`config.mk`:
```
export PLATFORM = asap7
export DESIGN_NAME = sprite_line_buffer_flat
export DESIGN_NICKNAME = d
export VERILOG_FILES = /design/src/rtl/sprite_pkg.sv /design/src/rtl/sprite_line_buffer_if.sv /design/src/rtl/sprite_hit_unit.sv /design/src/rtl/sprite_line_buffer.sv /design/src/flat_wrapper.sv
export SDC_FILE = /design/constraint.sdc
export NUM_CORES = 1
export LEC_CHECK = 0
export BUFFER_PORTS_ARGS = -buffer_cell BUFx4_ASAP7_75t_R
export CAP_MARGIN = 10
export CORE_MARGIN = 0.5
export CORE_UTILIZATION = 35
export CORNER = WC
export CTS_CLUSTER_DIAMETER = 50
export DETAILED_ROUTE_END_ITERATION = 10
export GPL_ROUTABILITY_DRIVEN = 0
export PLACE_DENSITY_LB_ADDON = 0.05
export SLEW_MARGIN = 40
export SYNTH_ARGS = -nofsm -noshare
export SYNTH_HDL_FRONTEND = slang
export SYNTH_SLANG_ARGS = --single-unit
```
`constraint.sdc`:
```
# times in ps, capacitances in fF
create_clock -name clk -period 710 [get_ports clk]
set_clock_uncertainty 5 [all_clocks]
set_input_delay 0 -clock clk [delete_from_list [all_inputs] [get_ports clk]]
set_output_delay 0 -clock clk [all_outputs]
set_load 10 [all_outputs]
```
`src/rtl/sprite_pkg.sv`:
```
// rtl/sprite_pkg.sv - shared sizes, colour width and load FSM encoding for the sprite line buffer
package sprite_pkg;

  localparam int N_SPR    = 5;
  localparam int SPRITE_W = 16;
  localparam int COLOR_W  = 8;
  localparam int X_W      = 10;
  localparam int ID_W     = 3;
  localparam int CNT_W    = 3;

  typedef enum logic {
    ST_IDLE    = 1'b0,
    ST_LOADING = 1'b1
  } load_state_t;

endpackage

```
`src/rtl/sprite_line_buffer_if.sv`:
```
// rtl/sprite_line_buffer_if.sv - sprite ROM row delivery bus (per-slot load strobe, row data, done pulse)
interface sprite_line_buffer_if #(
  parameter int N_SPR    = sprite_pkg::N_SPR,
  parameter int SPRITE_W = sprite_pkg::SPRITE_W
) ();

  logic [N_SPR-1:0]    load_en;
  logic [SPRITE_W-1:0] rom_data;
  logic                img_load_done;

  modport master (
    output load_en,
    output rom_data,
    output img_load_done
  );

  modport slave (
    input load_en,
    input rom_data,
    input img_load_done
  );

endinterface

```
`src/rtl/sprite_hit_unit.sv`:
```
// rtl/sprite_hit_unit.sv - per-slot opacity test: column offset against sprite X, then row bit select
module sprite_hit_unit #(
  parameter int SPRITE_W = sprite_pkg::SPRITE_W
) (
  input  logic [sprite_pkg::X_W-1:0] hcount,
  input  logic [sprite_pkg::X_W-1:0] x,
  input  logic [SPRITE_W-1:0]        row,
  output logic                       opaque
);
  import sprite_pkg::*;

  localparam int IDX_W = (SPRITE_W > 1) ? $clog2(SPRITE_W) : 1;

  logic [X_W-1:0]   off;
  logic [IDX_W-1:0] idx;
  logic             in_span;

  assign off = hcount - x;
  // hcount >= x keeps the subtraction from wrapping, so sprites near the right edge clip at 1023
  assign in_span = (hcount >= x) && (off < X_W'(SPRITE_W));
  assign idx     = IDX_W'(SPRITE_W - 1) - off[IDX_W-1:0];
  assign opaque  = in_span & row[idx];

endmodule

```
`src/rtl/sprite_line_buffer.sv`:
```
// rtl/sprite_line_buffer.sv - double-buffered sprite row store with per-pixel hit/priority; SPRITE_COLLISION_EN adds collision detect
module sprite_line_buffer #(
  parameter int N_SPR    = sprite_pkg::N_SPR,
  parameter int SPRITE_W = sprite_pkg::SPRITE_W
) (
  input  logic                                  clk,
  input  logic                                  rst,
  sprite_line_buffer_if.slave                   ld,
  input  logic [sprite_pkg::X_W-1:0]            hcount,
  input  logic [N_SPR*sprite_pkg::X_W-1:0]      sprite_x,
  input  logic [N_SPR*sprite_pkg::COLOR_W-1:0]  sprite_color,
  output logic                                  pix_valid,
  output logic [sprite_pkg::COLOR_W-1:0]        pix_color,
  output logic [sprite_pkg::ID_W-1:0]           pix_sprite_id,
  output logic                                  line_ready,
  output logic                                  load_err,
  output logic                                  collision,
  output logic [N_SPR-1:0]                      collision_mask
);
  import sprite_pkg::*;

  localparam logic [CNT_W-1:0] CNT_FULL = CNT_W'(N_SPR);

  load_state_t              state, state_nx;
  logic [CNT_W-1:0]         cnt, cnt_nx;
  logic                     commit, err_nx;
  logic [N_SPR-1:0][SPRITE_W-1:0] shadow, active;
  logic [N_SPR-1:0]         opaque;
  logic [ID_W-1:0]          win_id;
  logic [COLOR_W-1:0]       win_color;

  always_ff @(posedge clk) begin
    if (rst) begin
      state <= ST_IDLE;
      cnt   <= '0;
    end else begin
      state <= state_nx;
      cnt   <= cnt_nx;
    end
  end

  always_comb begin
    state_nx = state;
    cnt_nx   = cnt;
    case (state)
      ST_IDLE: begin
        if (|ld.load_en) begin
          state_nx = ST_LOADING;
          cnt_nx   = CNT_W'(1);
        end
      end
      ST_LOADING: begin
        if (ld.img_load_done) begin
          state_nx = ST_IDLE;
          cnt_nx   = '0;
        end else if ((|ld.load_en) && (cnt != CNT_FULL)) begin
          cnt_nx = cnt + CNT_W'(1);
        end
      end
      default: begin
        state_nx = ST_IDLE;
        cnt_nx   = '0;
      end
    endcase
  end

  // A done arriving with a load on the same edge is a legal commit, not an overflow
  always_comb begin
    commit = 1'b0;
    err_nx = 1'b0;
    case (state)
      ST_IDLE: err_nx = ld.img_load_done;
      ST_LOADING: begin
        if (ld.img_load_done) begin
          if (cnt == CNT_FULL) commit = 1'b1;
          else                 err_nx = 1'b1;
        end else if ((|ld.load_en) && (cnt == CNT_FULL)) begin
          err_nx = 1'b1;
        end
      end
      default: err_nx = 1'b0;
    endcase
  end

  always_ff @(posedge clk) begin
    if (rst) begin
      shadow     <= '0;
      active     <= '0;
      line_ready <= 1'b0;
      load_err   <= 1'b0;
    end else begin
      for (int i = 0; i < N_SPR; i++) begin
        if (ld.load_en[i]) shadow[i] <= ld.rom_data;
      end
      if (commit) begin
        active     <= shadow;
        line_ready <= 1'b1;
      end
      load_err <= err_nx;
    end
  end

  for (genvar g = 0; g < N_SPR; g++) begin : g_hit
    sprite_hit_unit #(.SPRITE_W(SPRITE_W)) u_hit (
      .hcount (hcount),
      .x      (sprite_x[X_W*g +: X_W]),
      .row    (active[g]),
      .opaque (opaque[g])
    );
  end

  // Walk from the highest slot down so the lowest opaque index is what remains
  always_comb begin
    win_id    = '0;
    win_color = '0;
    for (int i = N_SPR - 1; i >= 0; i--) begin
      if (opaque[i]) begin
        win_id    = ID_W'(i);
        win_color = sprite_color[COLOR_W*i +: COLOR_W];
      end
    end
  end

  always_ff @(posedge clk) begin
    if (rst) begin
      pix_valid     <= 1'b0;
      pix_color     <= '0;
      pix_sprite_id <= '0;
    end else begin
      pix_valid     <= line_ready && (|opaque);
      pix_color     <= line_ready ? win_color : '0;
      pix_sprite_id <= line_ready ? win_id : '0;
    end
  end

`ifdef SPRITE_COLLISION_EN
  localparam logic [N_SPR-1:0] ONE = N_SPR'(1);

  logic multi_hit;
  assign multi_hit = line_ready && ((opaque & (opaque - ONE)) != '0);

  always_ff @(posedge clk) begin
    if (rst) begin
      collision      <= 1'b0;
      collision_mask <= '0;
    end else begin
      collision <= multi_hit;
      if (commit)         collision_mask <= '0;
      else if (multi_hit) collision_mask <= collision_mask | opaque;
    end
  end
`else
  assign collision      = 1'b0;
  assign collision_mask = '0;
`endif

endmodule
```
`src/flat_wrapper.sv`:
```
// flat-port wrapper written by rule: the top's interface ports become plain ports
module sprite_line_buffer_flat import sprite_pkg::*;
#(
  parameter int N_SPR    = sprite_pkg::N_SPR,
  parameter int SPRITE_W = sprite_pkg::SPRITE_W
)
  (clk, rst, hcount, sprite_x, sprite_color, pix_valid, pix_color, pix_sprite_id, line_ready, load_err, collision, collision_mask, ld_load_en, ld_rom_data, ld_img_load_done);
  sprite_line_buffer_if #(.N_SPR(N_SPR), .SPRITE_W(SPRITE_W)) ld_i ();
  input  logic clk;
  input  logic rst;
  input  logic [sprite_pkg::X_W-1:0] hcount;
  input  logic [N_SPR*sprite_pkg::X_W-1:0] sprite_x;
  input  logic [N_SPR*sprite_pkg::COLOR_W-1:0] sprite_color;
  output logic pix_valid;
  output logic [sprite_pkg::COLOR_W-1:0] pix_color;
  output logic [sprite_pkg::ID_W-1:0] pix_sprite_id;
  output logic line_ready;
  output logic load_err;
  output logic collision;
  output logic [N_SPR-1:0] collision_mask;
  input wire logic [$bits(ld_i.load_en)-1:0] ld_load_en;
  input wire logic [$bits(ld_i.rom_data)-1:0] ld_rom_data;
  input wire logic [$bits(ld_i.img_load_done)-1:0] ld_img_load_done;
  assign ld_i.load_en = ld_load_en;
  assign ld_i.rom_data = ld_rom_data;
  assign ld_i.img_load_done = ld_img_load_done;
  sprite_line_buffer #(.N_SPR(N_SPR), .SPRITE_W(SPRITE_W)) u_core (.clk(clk), .rst(rst), .ld(ld_i), .hcount(hcount), .sprite_x(sprite_x), .sprite_color(sprite_color), .pix_valid(pix_valid), .pix_color(pix_color), .pix_sprite_id(pix_sprite_id), .line_ready(line_ready), .load_err(load_err), .collision(collision), .collision_mask(collision_mask));
endmodule
```
### Yosys cells after proc, flatten, opt, wreduce, memory -nomap -nowiden

Index checks and enable logic that the tools add are counted.

| operators by class | value |
|---|---|
| multiplexer cells | 33 |
| eq/ne operators | 4 |
| bitwise operators | 7 |
| div/mod/pow operators | 0 |
| $lt $le $gt $ge | 15 |
| shifts and indexed selects | 0 |
| $add $sub $neg | 11 |
| $mul | 0 |
| reduce and logical (&&, ||, !) cells | 15 |

Operator list:

| cell | count |
|---|---|
| $ge 10x10->1 | 5 |
| $lt 10x5->1 const B | 5 |
| $sub 10x10->10 | 5 |
| $mux 8 | 5 |
| $lt 4x5->1 const B | 5 |
| $bmux 1 s4 | 5 |
| $sub 4x4->4 const A | 5 |
| $mux 1 | 14 |
| $mux 3 | 4 |
| $reduce_or 5->1 | 2 |
| $logic_and 1x1->1 | 8 |
| $ne 3x3->1 const B | 2 |
| $pmux 3 s2 | 1 |
| $reduce_or 6->1 | 1 |
| $and 1x1->1 | 5 |
| $mux 2 | 2 |
| $pmux 1 s2 | 2 |
| $reduce_or 4->1 | 1 |
| $add 3x1->3 const B | 1 |
| $eq 3x3->1 const B | 1 |
| $reduce_or 3->1 | 1 |
| $ne 2x1->1 const B | 1 |
| $not 1->1 | 2 |
| $reduce_and 2->1 | 1 |
| $reduce_or 2->1 | 1 |

| word-level totals | value |
|---|---|
| bits in latches | 0 |
| input bits | 124 |
| output and inout bits | 20 |
| ROM bits | 0 |
| word-level logic and storage cells | 104 |
| RAM bits | 0 |
| register bits after elaboration | 178 |
| memories | 0 |

### Longest topological paths before layout

Gate-level depths: netlist of run 1.

| depth | value |
|---|---|
| depth in word-level cells | 10 |
| gate-level depth with buffers | 19 |
| depth with buffers taken out | 19 |

### By module

Synthesis of run 1 repeated with hierarchy kept, for this count alone.

| second synthesis, totals | value |
|---|---|
| cell total of the unflattened synthesis | 1583 |
| area total of the unflattened synthesis | 185.822 µm² |

Modules (own cells, without submodules):

| module | cells each | area each (µm²) | sequential area each (µm²) | instances |
|---|---|---|---|---|
| sprite_line_buffer | 923 | 116.567 | 51.905 | 1 |
| sprite_hit_unit | 132 | 13.851 | 0.000 | 5 |

### Least setup slack after synthesis of run 1

Ideal clock, no wire load.

| timing path | value |
|---|---|
| path kind | in2reg |
| from | in hcount[0] in the netlist's numbering |
| to | reg u_core.pix_color[5] in the netlist's numbering |
| path slack | -76.4 ps |
| path buffers | 0 |
| data arrival time | 753.3 ps |
| data required time | 676.9 ps |
| stages on the path | 18 |
| library setup time | 28.1 ps |
| cell sequence | INVx2 > NAND2x1 > FAx1 > INVx1 > MAJx2 > MAJx2 > MAJx2 > MAJx2 > MAJx2 > MAJx2 > FAx1 > FAx1 > OR5x1 > AOI211x1 > AND3x1 > AND2x2 > AO32x1 > AO21x2 |

| on the way | value |
|---|---|
| longest elaborated chain between the ends | 10 |
| elaborated cells on any way between the ends | 45 |
| those cells by class | add/sub: 10; order compare: 10; mux: 15; bitwise: 5; reduce/logical: 5 |

Ends and longest elaborated chain:

| what | line | source |
|---|---|---|
| from (decl) | flat_wrapper.sv:11 | `input logic [sprite_pkg::X_W-1:0] hcount;` |
| $sub 10x10->10 | sprite_hit_unit.sv:18 | `assign off = hcount - x;` |
| $sub 4x4->4 | sprite_hit_unit.sv:21 | `assign idx = IDX_W'(SPRITE_W - 1) - off[IDX_W-1:0];` |
| $bmux 1 s4 | sprite_hit_unit.sv:22 | `assign opaque = in_span & row[idx];` |
| $mux 1 (not written as such) | sprite_hit_unit.sv:22 |  |
| $and 1x1->1 | sprite_hit_unit.sv:22 |  |
| $mux 8 (4 in a row) | sprite_line_buffer.sv:117 | `if (opaque[i]) begin` |
| $mux 8 (*) | sprite_line_buffer.sv:117 |  |
| to (signal assigned) | sprite_line_buffer.sv:131 | `pix_color <= line_ready ? win_color : '0;` |
| to (decl) | sprite_line_buffer.sv:13 | `output logic [sprite_pkg::COLOR_W-1:0] pix_color,` |

Every way passes the cells marked *; elsewhere a longest branch is shown, timed or not. The select of a mux whose other input is x is not followed.
A chain may end at the register's enable or synchronous reset.

### Worst setup path after layout of run 1

| timing path | value |
|---|---|
| from | in hcount[0] in the netlist's numbering |
| to | reg u_core.pix_color[7] in the netlist's numbering |

Same word-level chain as after synthesis.

==> results.py, run 1 <==
metrics = {
    "clock_network": {
        "cts-root-buf": "BUFx8",
        "post-cts-setup-buffer-count": 0,
        "cts_sinks": 178,
        "cts_buffer_depth": 2,
        "cts_buffers": 17,
        "clk_latency_ps": 116,
        "path_clk_slew_ps": 20,
        "htree_num_levels": 4,
        "cts_tree": "done",
    },
    "critical_path": {
        "reg2reg_depth": 12,
        "arrival_ps": 767,
        "cp.required_ps": 790,
        "ff2ff_setup_slack_ps": 143,
        "worst_setup_path_start_kind": "primary input",
        "cp_max_fo": 4,
        "crit_path_end_kind": "register",
        "r2r_end": "u_core.pix_color[3]",
        "reg2reg_from": "u_core.active[59]",
        "crit_type": "primary input to register",
    },
    "floorplanning": {
        "rows": 80,
        "start_util_pct": 35.3,
        "die_width_um": 22.7,
        "num_io_pins": 144,
        "die_h_um": 22.7,
        "core_area_um2": 468,
        "dieArea_um2": 516,
    },
    "drt": {
        "dr_wl_m4_um": 228,
        "wire_per_inst_um": 2.38,
        "route.detailed.drc": 0,
        "routed_wl_mm": 3.86,
        "first_pass_iters": 4,
        "wl_m2_mm": 1.84,
        "drt-initial-drc-count": 338,
        "antenna_left": 0,
        "routed_via_density": 7.00,
        "route.m3.wl_mm": 1.74,
        "vias": 11335,
    },
    "global_routing": {
        "grt_pass1_wl_mm": 5.73,
        "overflow": 0,
        "grt_usage_pct": 9.11,
        "grt_max_degree": 91,
        "grt_pass1_vias": 10060,
    },
    "cells_and_area": {
        "final_util_pct": 40.1,
        "nets": 1580,
        "drive_gt1_share_pct": 49.6,
        "n_antenna_cell": 0,
        "area_growth_pct": 13.7,
    },
    "timing": {
        "final.min_clock_period_ps": 687,
        "finalSetupTns_ps": 0,
        "fmaxAchievable_mhz": 1460,
        "tightest_slew_ps": 174,
        "finalSetupViolCount": 0,
        "relSlewSlack_pct": 45.6,
        "rsz0062_at_grt": "false",
        "hold_violations": 0,
        "fin_crit_sh_pct": 96.8,
        "slew_viol_final": 0,
    },
    "power": {
        "p_seq_share_pct": 35.2,
        "power.total_uw": 705,
        "sw_frac_of_total_pct": 24.8,
        "p_sw_uw": 175,
        "p_int_uw": 528,
        "p_clk_share_pct": 43.1,
        "p_per_area_nw_per_um2": 3760,
        "combPwrFrac_pct": 21.7,
        "peakVddDrop_mv": 1.83,
        "leakage_nw": 2360,
    },
    "logic_synthesis": {
        "synth_ff_type": "DFFHQNx1",
        "async_flop_share_pct": 0,
        "syn_inst": 1374,
        "yosysMostFrequentCell": "BUFx2",
        "syn_avg_cell_area_um2": 0.120,
        "synth_top_area_share_pct": 31.4,
        "seq_area_frac_synth_pct": 31.4,
        "ys_types": 46,
        "yosysWarnings": 1,
        "synth_top_cells_by_count": "BUFx2 (228), NAND2x1 (211), OA211x2 (200)",
        "synth-seq-cells": 178,
        "syn_area_um2": 165,
        "synth_area_leaders": "DFFHQNx1 (31%), OA211x2 (14%), NAND2x1 (11%), BUFx2 (10%), XNOR2x2 (5.1%)",
        "synth_top_cell_by_area": "DFFHQNx1",
    },
    "placed_design": {
        "dp_hpwl_mm": 2.79,
        "io_buffer_count": 137,
    },
    "hold_path": {
        "min_from": "sprite_color[6]",
        "hold_end": "u_core.pix_color[6]",
        "whs_path_depth": 5,
        "min_path_type": "primary input to register",
    },
    "outcome": {
        "status": "complete, no violations",
    },
    "run": {
        "cap_violations": 0,
    },
}
## kinds of logic after synthesis
kind of cell    after synthesis  share of synthesized area, %
compound gates              304                          21.9
xor+xnor                     79                          7.70
fa+ha+maj                    45                          3.97
buf+inv                     413                          15.7
flops                       178                          31.4
other cells                   1                        0.0265
simple gates                354                          19.3
## power by group through the flow
| stage | Sequential [mW] | Clock, mW | Combinational (mW) |
|---|---|---|---|
| finish | 0.248 | 0.304 | 0.153 |
| global route | 0.248 | 0.315 | 0.161 |
| CTS | 0.248 | 0.308 | 0.153 |
| detailed placement | 0.255 | 0 | 0.146 |
| global placement | 0.255 | 0 | 0.146 |
| floorplan | 0.255 | 0 | 0.118 |
## critical path: stages
cell and delay (ps):
BUFx6f 28, CKINVDCx16 13, NAND2x2 12, FAx1 30
INVx1 24, MAJx2 42, MAJx2 44, MAJx2 47
MAJx2 46, MAJx2 40, MAJx2 42, FAx1 47
FAx1 74, OR5x1 87, AOI211x1 41, AND3x2 54
AND2x4 31, AO32x1 36, AO21x2 25
## cell type report
class,instances,area [µm²]
Fill cell,2377,280
Multi-Input combinational cell,782,87.5
Sequential cell,178,51.9
Timing Repair Buffer,288,26.3
Clock buffer,28,8.41
Inverter,174,8.31
Tap cell,160,4.67
Clock inverter,4,0.394
Tie cell,6,0.262
## cell usage in the layout (no fill, tap or decap), drive strengths merged, types with 9 or more instances in the layout
cell type / count
AO21: 29
BUF: 316
XNOR2: 55
AND3: 33
INV: 177
OR4: 15
OA21: 18
NOR2: 10
OR3: 21
OAI21: 14
FA: 9
OA211: 200
NAND2: 211
AND2: 24
XOR2: 24
MAJ: 36
OR2: 14
AND4: 16
DFFHQN: 178
## per-layer routing
| metal | part of all wire [%] | GRT usage (%) | vias to the layer above |
|---|---|---|---|
| M1 | - | - | 4579 |
| M2 | 48 | 24.0 | 6250 |
| M3 | 45 | 16.9 | 434 |
| M4 | 5.9 | 2.04 | 66 |
| M5 | 1.3 | 1.63 | 4 |
| M6 | 0.10 | 0 | 2 |
| M7 | 0 | 0 | - |
## through the flow
step / hold WS (ps) / worst slack (ps) / cells / area [µm²]
finish: 6.30 / 22.9 / 1620 / 188
CTS: 0.246 / 9.61 / 1617 / 187
floorplan: -13.7 / -42.9 / 1379 / 166
global placement: 29.1 / -114 / 1479 / 170
detailed placement: 30.5 / -118 / 1479 / 170
global route: 1.48 / 3.59 / 1620 / 188
## state kept, by name (all words and copies together), names as in the netlist
register	cells
u_core.active	80
u_core.cnt	3
u_core.line_ready	1
u_core.load_err	1
u_core.pix_color	8
u_core.pix_sprite_id	3
u_core.pix_valid	1
u_core.shadow	80
u_core.state	1
## worst max path at each step
stage                     startpoint                  end  slack, ps  cells past startpoint
after floorplan            hcount[0]  u_core.pix_color[5]        -43                     18
after global placement     hcount[0]  u_core.pix_color[5]       -114                     19
after detailed placement   hcount[0]  u_core.pix_color[4]       -118                     19
after CTS                  hcount[0]  u_core.pix_color[4]         10                     19
after global routing       hcount[0]  u_core.pix_color[1]          4                     19
final                      hcount[0]  u_core.pix_color[7]         23                     19
## what timing repair did
| item | in CTS | in global routing |
|---|---|---|
| endpoints found under the setup margin | 6 | 10 |
| hold buffers | 106 | 1 |
| endpoints found under the hold margin | 95 | 1 |
| pin swaps | 1 | 8 |
| resized for setup | 0 | 5 |
Power figures use the tool's default switching activity.
==> run 2: changes to the inputs <==
RECOVER_POWER = 25   (was not set)
==> results.py, run 2 (synthesis gave the netlist of run 1 again) <==
metrics = {
    "clock_network": {
        "htree_num_levels": 4,
        "cts_buffers": 17,
        "cts_tree": "done",
        "cts-root-buf": "BUFx8",
        "path_clk_slew_ps": 20,
        "cts_sinks": 178,
        "cts_buffer_depth": 2,
        "clk_latency_ps": 116,
    },
    "placed_design": {
        "dp_hpwl_mm": 2.79,
        "io_buffer_count": 137,
        "place_ws_ps": -118,
        "dpl_cell_area_um2": 170,
        "dp.cells": 1479,
    },
    "timing": {
        "relSlewSlack_pct": 22.4,
        "finalSetupViolCount": 0,
        "finalSetupTns_ps": 0,
        "tightest_slew_ps": 248,
        "final.min_clock_period_ps": 686,
        "holdWs_ps": 5.95,
        "setup_ws_ps": 23.9,
        "slew_viol_final": 0,
        "hold_violations": 0,
        "fin_crit_sh_pct": 96.6,
        "fmaxAchievable_mhz": 1460,
        "rsz0062_at_grt": "false",
    },
    "critical_path": {
        "cp_common_cell": "MAJx2",
        "ff2ff_setup_slack_ps": 143,
        "cp_num_buf_inv": 3,
        "path_depth": 19,
        "arrival_ps": 766,
        "critPathSlowestCell": "OR5x1",
        "crit_family": "adder cells",
        "reg2reg_depth": 12,
        "crit_type": "primary input to register",
        "max_stage_delay_ps": 87,
        "worst_setup_path_start_kind": "primary input",
        "cp.required_ps": 790,
        "crit_path_end_kind": "register",
        "path_cells": "BUFx6f -> CKINVDCx16 -> NAND2x2 -> FAx1 -> INVx1 -> MAJx2 -> MAJx2 -> MAJx2 -> MAJx2 -> MAJx2 -> MAJx2 -> FAx1 -> FAx1 -> OR5x1 -> AOI211x1 -> AND3x2 -> AND2x4 -> AO32x1 -> AO21x2",
        "cp_max_fo": 4,
    },
    "global_routing": {
        "grt_usage_pct": 9.11,
        "grt_max_degree": 91,
        "grt.m4_usage_pct": 2.04,
        "grt.busiest_layer": "M2",
        "grt_pass1_wl_mm": 5.73,
        "use_m3_pct": 16.9,
        "use_m2_pct": 24.0,
        "grt_pass1_vias": 10060,
        "overflow": 0,
    },
    "power": {
        "p_sw_uw": 174,
        "leakage_nw": 2340,
        "p_per_area_nw_per_um2": 3760,
        "power.total_uw": 704,
        "combPwrFrac_pct": 21.7,
        "sw_frac_of_total_pct": 24.7,
        "p_seq_share_pct": 35.2,
        "peakVddDrop_mv": 1.83,
        "p_clk_share_pct": 43.1,
        "p_int_uw": 527,
    },
    "drt": {
        "dr_wl_m4_um": 234,
        "first_pass_iters": 6,
        "vias": 11335,
        "route.detailed.drc": 0,
        "drt-initial-drc-count": 356,
        "routed_via_density": 7.00,
        "route.m3.wl_mm": 1.75,
        "wl_m2_mm": 1.83,
        "wire_per_inst_um": 2.39,
        "routed_wl_mm": 3.86,
        "antenna_left": 0,
    },
    "hold_path": {
        "min_path_type": "primary input to register",
        "whs_path_depth": 5,
    },
    "floorplanning": {
        "num_io_pins": 144,
        "start_util_pct": 35.3,
        "die_width_um": 22.7,
        "core_area_um2": 468,
        "die_h_um": 22.7,
        "dieArea_um2": 516,
        "rows": 80,
    },
    "run": {
        "cap_violations": 0,
    },
    "cells_and_area": {
        "final_common_cell": "NAND2x1",
        "area_growth_pct": 13.3,
        "n_antenna_cell": 0,
        "final_cells": 1620,
        "final_util_pct": 40.0,
        "final_area_um2": 187,
        "drive_gt1_share_pct": 49.5,
        "largestRegisters": "u_core.active (80), u_core.shadow (80), u_core.pix_color (8)",
        "layout_common_cells": "NAND2x1 (210), OA211x2 (200), DFFHQNx1 (178), INVx1 (162), BUFx2 (138)",
        "nets": 1580,
    },
    "outcome": {
        "status": "complete, no violations",
    },
}
## run 2: cell count changes in the layout (fill, tap and decap cells not counted)
cell     change
BUFx16f      -2
BUFx2        +3
BUFx6f       -1
INVx1        +1
INVx5        -1
## run 2: worst reg2reg max path: cells and delay by family (launching register included)
| kind | cells | stage delay, ps |
|---|---|---|
| flops | 1 | 90 |
| simple gates | 7 | 269 |
| buf+inv | 2 | 71 |
| compound gates | 3 | 122 |
## run 2: layout make-up
type                            count  area [µm²]
Clock buffer                       28        8.41
Multi-Input combinational cell    782        87.5
Fill cell                        2381         281
Clock inverter                      4       0.394
Inverter                          174        8.25
Tie cell                            6       0.262
Tap cell                          160        4.67
Sequential cell                   178        51.9
Timing Repair Buffer              288        25.7
## run 2: power by group through the flow
stage / Sequential (mW) / Combinational [mW] / Clock [mW]
3_5_place_dp: 0.255 / 0.146 / 0
5_1_grt: 0.248 / 0.161 / 0.315
4_1_cts: 0.248 / 0.153 / 0.308
6_report: 0.248 / 0.152 / 0.303
3_3_place_gp: 0.255 / 0.146 / 0
2_1_floorplan: 0.255 / 0.118 / 0
## run 2: repair_timing
action	4_1_cts	5_1_grt
pin swaps	1	8
setup endpoints to repair	6	10
hold endpoints to repair	95	1
resized for setup	0	5
setup buffers	0	0
hold buffers	106	1
## run 2: path summary, 6_finish.rpt
kind,start,endpoint
worst max-delay path,hcount[0],u_core.pix_color[7]
worst min-delay path,sprite_color[6],u_core.pix_color[6]
worst max register to register,u_core.active[59],u_core.pix_color[3]
worst min register to register,u_core.shadow[51],u_core.active[51]
## run 2: routing by layer
layer / up-vias / share of wire, %
M3: 439 / 45
M2: 6250 / 47
M7: - / 0
M5: 4 / 1.3
M6: 2 / 0.10
M4: 61 / 6.1
M1: 4579 / -
==> run 3: changes to the inputs <==
REMOVE_ABC_BUFFERS = 1   (was not set)
==> results.py, run 3 (synthesis gave the netlist of run 1 again) <==
metrics = {
    "outcome": {
        "status": "complete, no violations",
    },
    "cells_and_area": {
        "nets": 1597,
        "drive_gt1_share_pct": 50.0,
        "final_util_pct": 40.2,
        "n_antenna_cell": 0,
        "final_common_cell": "NAND2x1",
        "area_growth_pct": 13.9,
        "final_area_um2": 188,
        "largestRegisters": "u_core.active (80), u_core.shadow (80), u_core.pix_color (8)",
        "layout_common_cells": "NAND2x1 (210), OA211x2 (200), DFFHQNx1 (178), INVx1 (163), BUFx2 (148)",
    },
    "drt": {
        "drt-initial-drc-count": 300,
        "route.detailed.drc": 0,
        "vias": 11409,
        "antenna_left": 0,
        "routed_via_density": 6.97,
        "first_pass_iters": 4,
        "routed_wl_mm": 3.81,
        "wire_per_inst_um": 2.33,
    },
    "run": {
        "cap_violations": 0,
    },
    "global_routing": {
        "grt_usage_pct": 8.99,
        "grt_max_degree": 76,
        "grt_pass1_wl_mm": 5.72,
        "overflow": 0,
        "grt_pass1_vias": 10237,
    },
    "floorplanning": {
        "start_util_pct": 35.3,
        "core_area_um2": 468,
        "die_width_um": 22.7,
        "dieArea_um2": 516,
        "num_io_pins": 144,
        "die_h_um": 22.7,
        "rows": 80,
    },
    "clock_network": {
        "htree_num_levels": 4,
        "cts_sinks": 178,
        "path_clk_slew_ps": 25,
        "clk_latency_ps": 121,
        "cts_buffers": 17,
        "cts-root-buf": "BUFx8",
        "cts_buffer_depth": 2,
        "cts_tree": "done",
    },
    "power": {
        "power.total_uw": 661,
        "leakage_nw": 2330,
        "p_per_area_nw_per_um2": 3510,
        "peakVddDrop_mv": 1.77,
    },
    "hold_path": {
        "min_from": "ld_rom_data[4]",
        "whs_path_depth": 4,
        "min_path_type": "primary input to register",
        "hold_end": "u_core.shadow[20]",
    },
    "critical_path": {
        "crit_path_end_kind": "register",
        "ff2ff_setup_slack_ps": 157,
        "worst_setup_path_start_kind": "primary input",
        "reg2reg_depth": 11,
        "cp_max_fo": 4,
        "reg2reg_from": "u_core.active[34]",
        "crit_type": "primary input to register",
        "cp.required_ps": 792,
        "arrival_ps": 768,
        "r2r_end": "u_core.pix_color[0]",
    },
    "timing": {
        "hold_violations": 0,
        "rsz0062_at_grt": "false",
        "fin_crit_sh_pct": 96.6,
        "slew_viol_final": 0,
        "relSlewSlack_pct": 41.5,
        "finalSetupViolCount": 0,
        "final.min_clock_period_ps": 686,
        "tightest_slew_ps": 187,
        "fmaxAchievable_mhz": 1460,
    },
    "placed_design": {
        "dpl_cell_area_um2": 170,
        "io_buffer_count": 137,
        "dp_hpwl_mm": 2.80,
    },
}
run 3: area by class of cell:
class | count | area, µm²
Tap cell | 160 | 4.67
Clock inverter | 15 | 3.48
Sequential cell | 178 | 51.9
Fill cell | 2369 | 280
Timing Repair Buffer | 305 | 27.4
Multi-Input combinational cell | 782 | 87.4
Clock buffer | 17 | 5.31
Tie cell | 6 | 0.262
Inverter | 174 | 7.86
run 3: layer usage:
layer / vias up / global-route usage, % / routed length, µm
M1: 4613 / - / -
M2: 6332 / 22.8 / 1760
M5: 0 / 1.92 / 67
M6: 0 / 0 / 0
M4: 76 / 1.68 / 196
M7: - / 0 / 0
M3: 388 / 17.4 / 1790
run 3: worst max-delay path: stages:
cell and delay (ps):
BUFx4f 24, INVx3 13, NAND2x2 13, FAx1 31
INVx1 23, MAJx2 42, MAJx2 43, MAJx2 42
MAJx2 48, MAJx2 47, MAJx2 48, FAx1 45
FAx1 73, OR5x1 71, AOI211x1 29, BUFx6f 34
AND3x1 41, AND2x2 37, AO32x1 37, AO21x2 25
run 3: worst max path at each step:
stage | slack [ps] | cells after the start | start | end
2_1_floorplan | -221 | 12 | hcount[0] | u_core.pix_color[0]
3_3_place_gp | -122 | 19 | hcount[0] | u_core.pix_color[7]
3_5_place_dp | -131 | 19 | hcount[0] | u_core.pix_color[1]
4_1_cts | 8 | 19 | hcount[0] | u_core.pix_color[1]
5_1_grt | 0.6 | 20 | hcount[0] | u_core.pix_color[4]
6_report | 24 | 20 | hcount[0] | u_core.pix_color[4]
run 3: timing repair:
action                                  4_1_cts  5_1_grt
setup buffers                                 1        1
endpoints found under the setup margin        9       10
pin swaps                                    17        2
hold buffers                                117        0
resized for setup                             4        0
endpoints found under the hold margin        95        0
run 3: metrics by stage:
| step | cells | hold WS, ps | TNS [ps] | setup WS [ps] |
|---|---|---|---|---|
| after floorplan | 1140 | -13.7 | -14267 | -221 |
| after global placement | 1480 | 29.2 | -1333 | -122 |
| after detailed placement | 1484 | 30.1 | -1450 | -131 |
| after CTS | 1634 | 0.205 | 0 | 7.80 |
| after global routing | 1637 | 1.19 | 0 | 0.630 |
| final | 1637 | 2.63 | 0 | 24.1 |
run 3: report_power, final:
group / internal [mW] / switching [mW]
combinational: 0.0835 / 0.0686
clock: 0.141 / 0.119
sequential: 0.242 / 0.00541
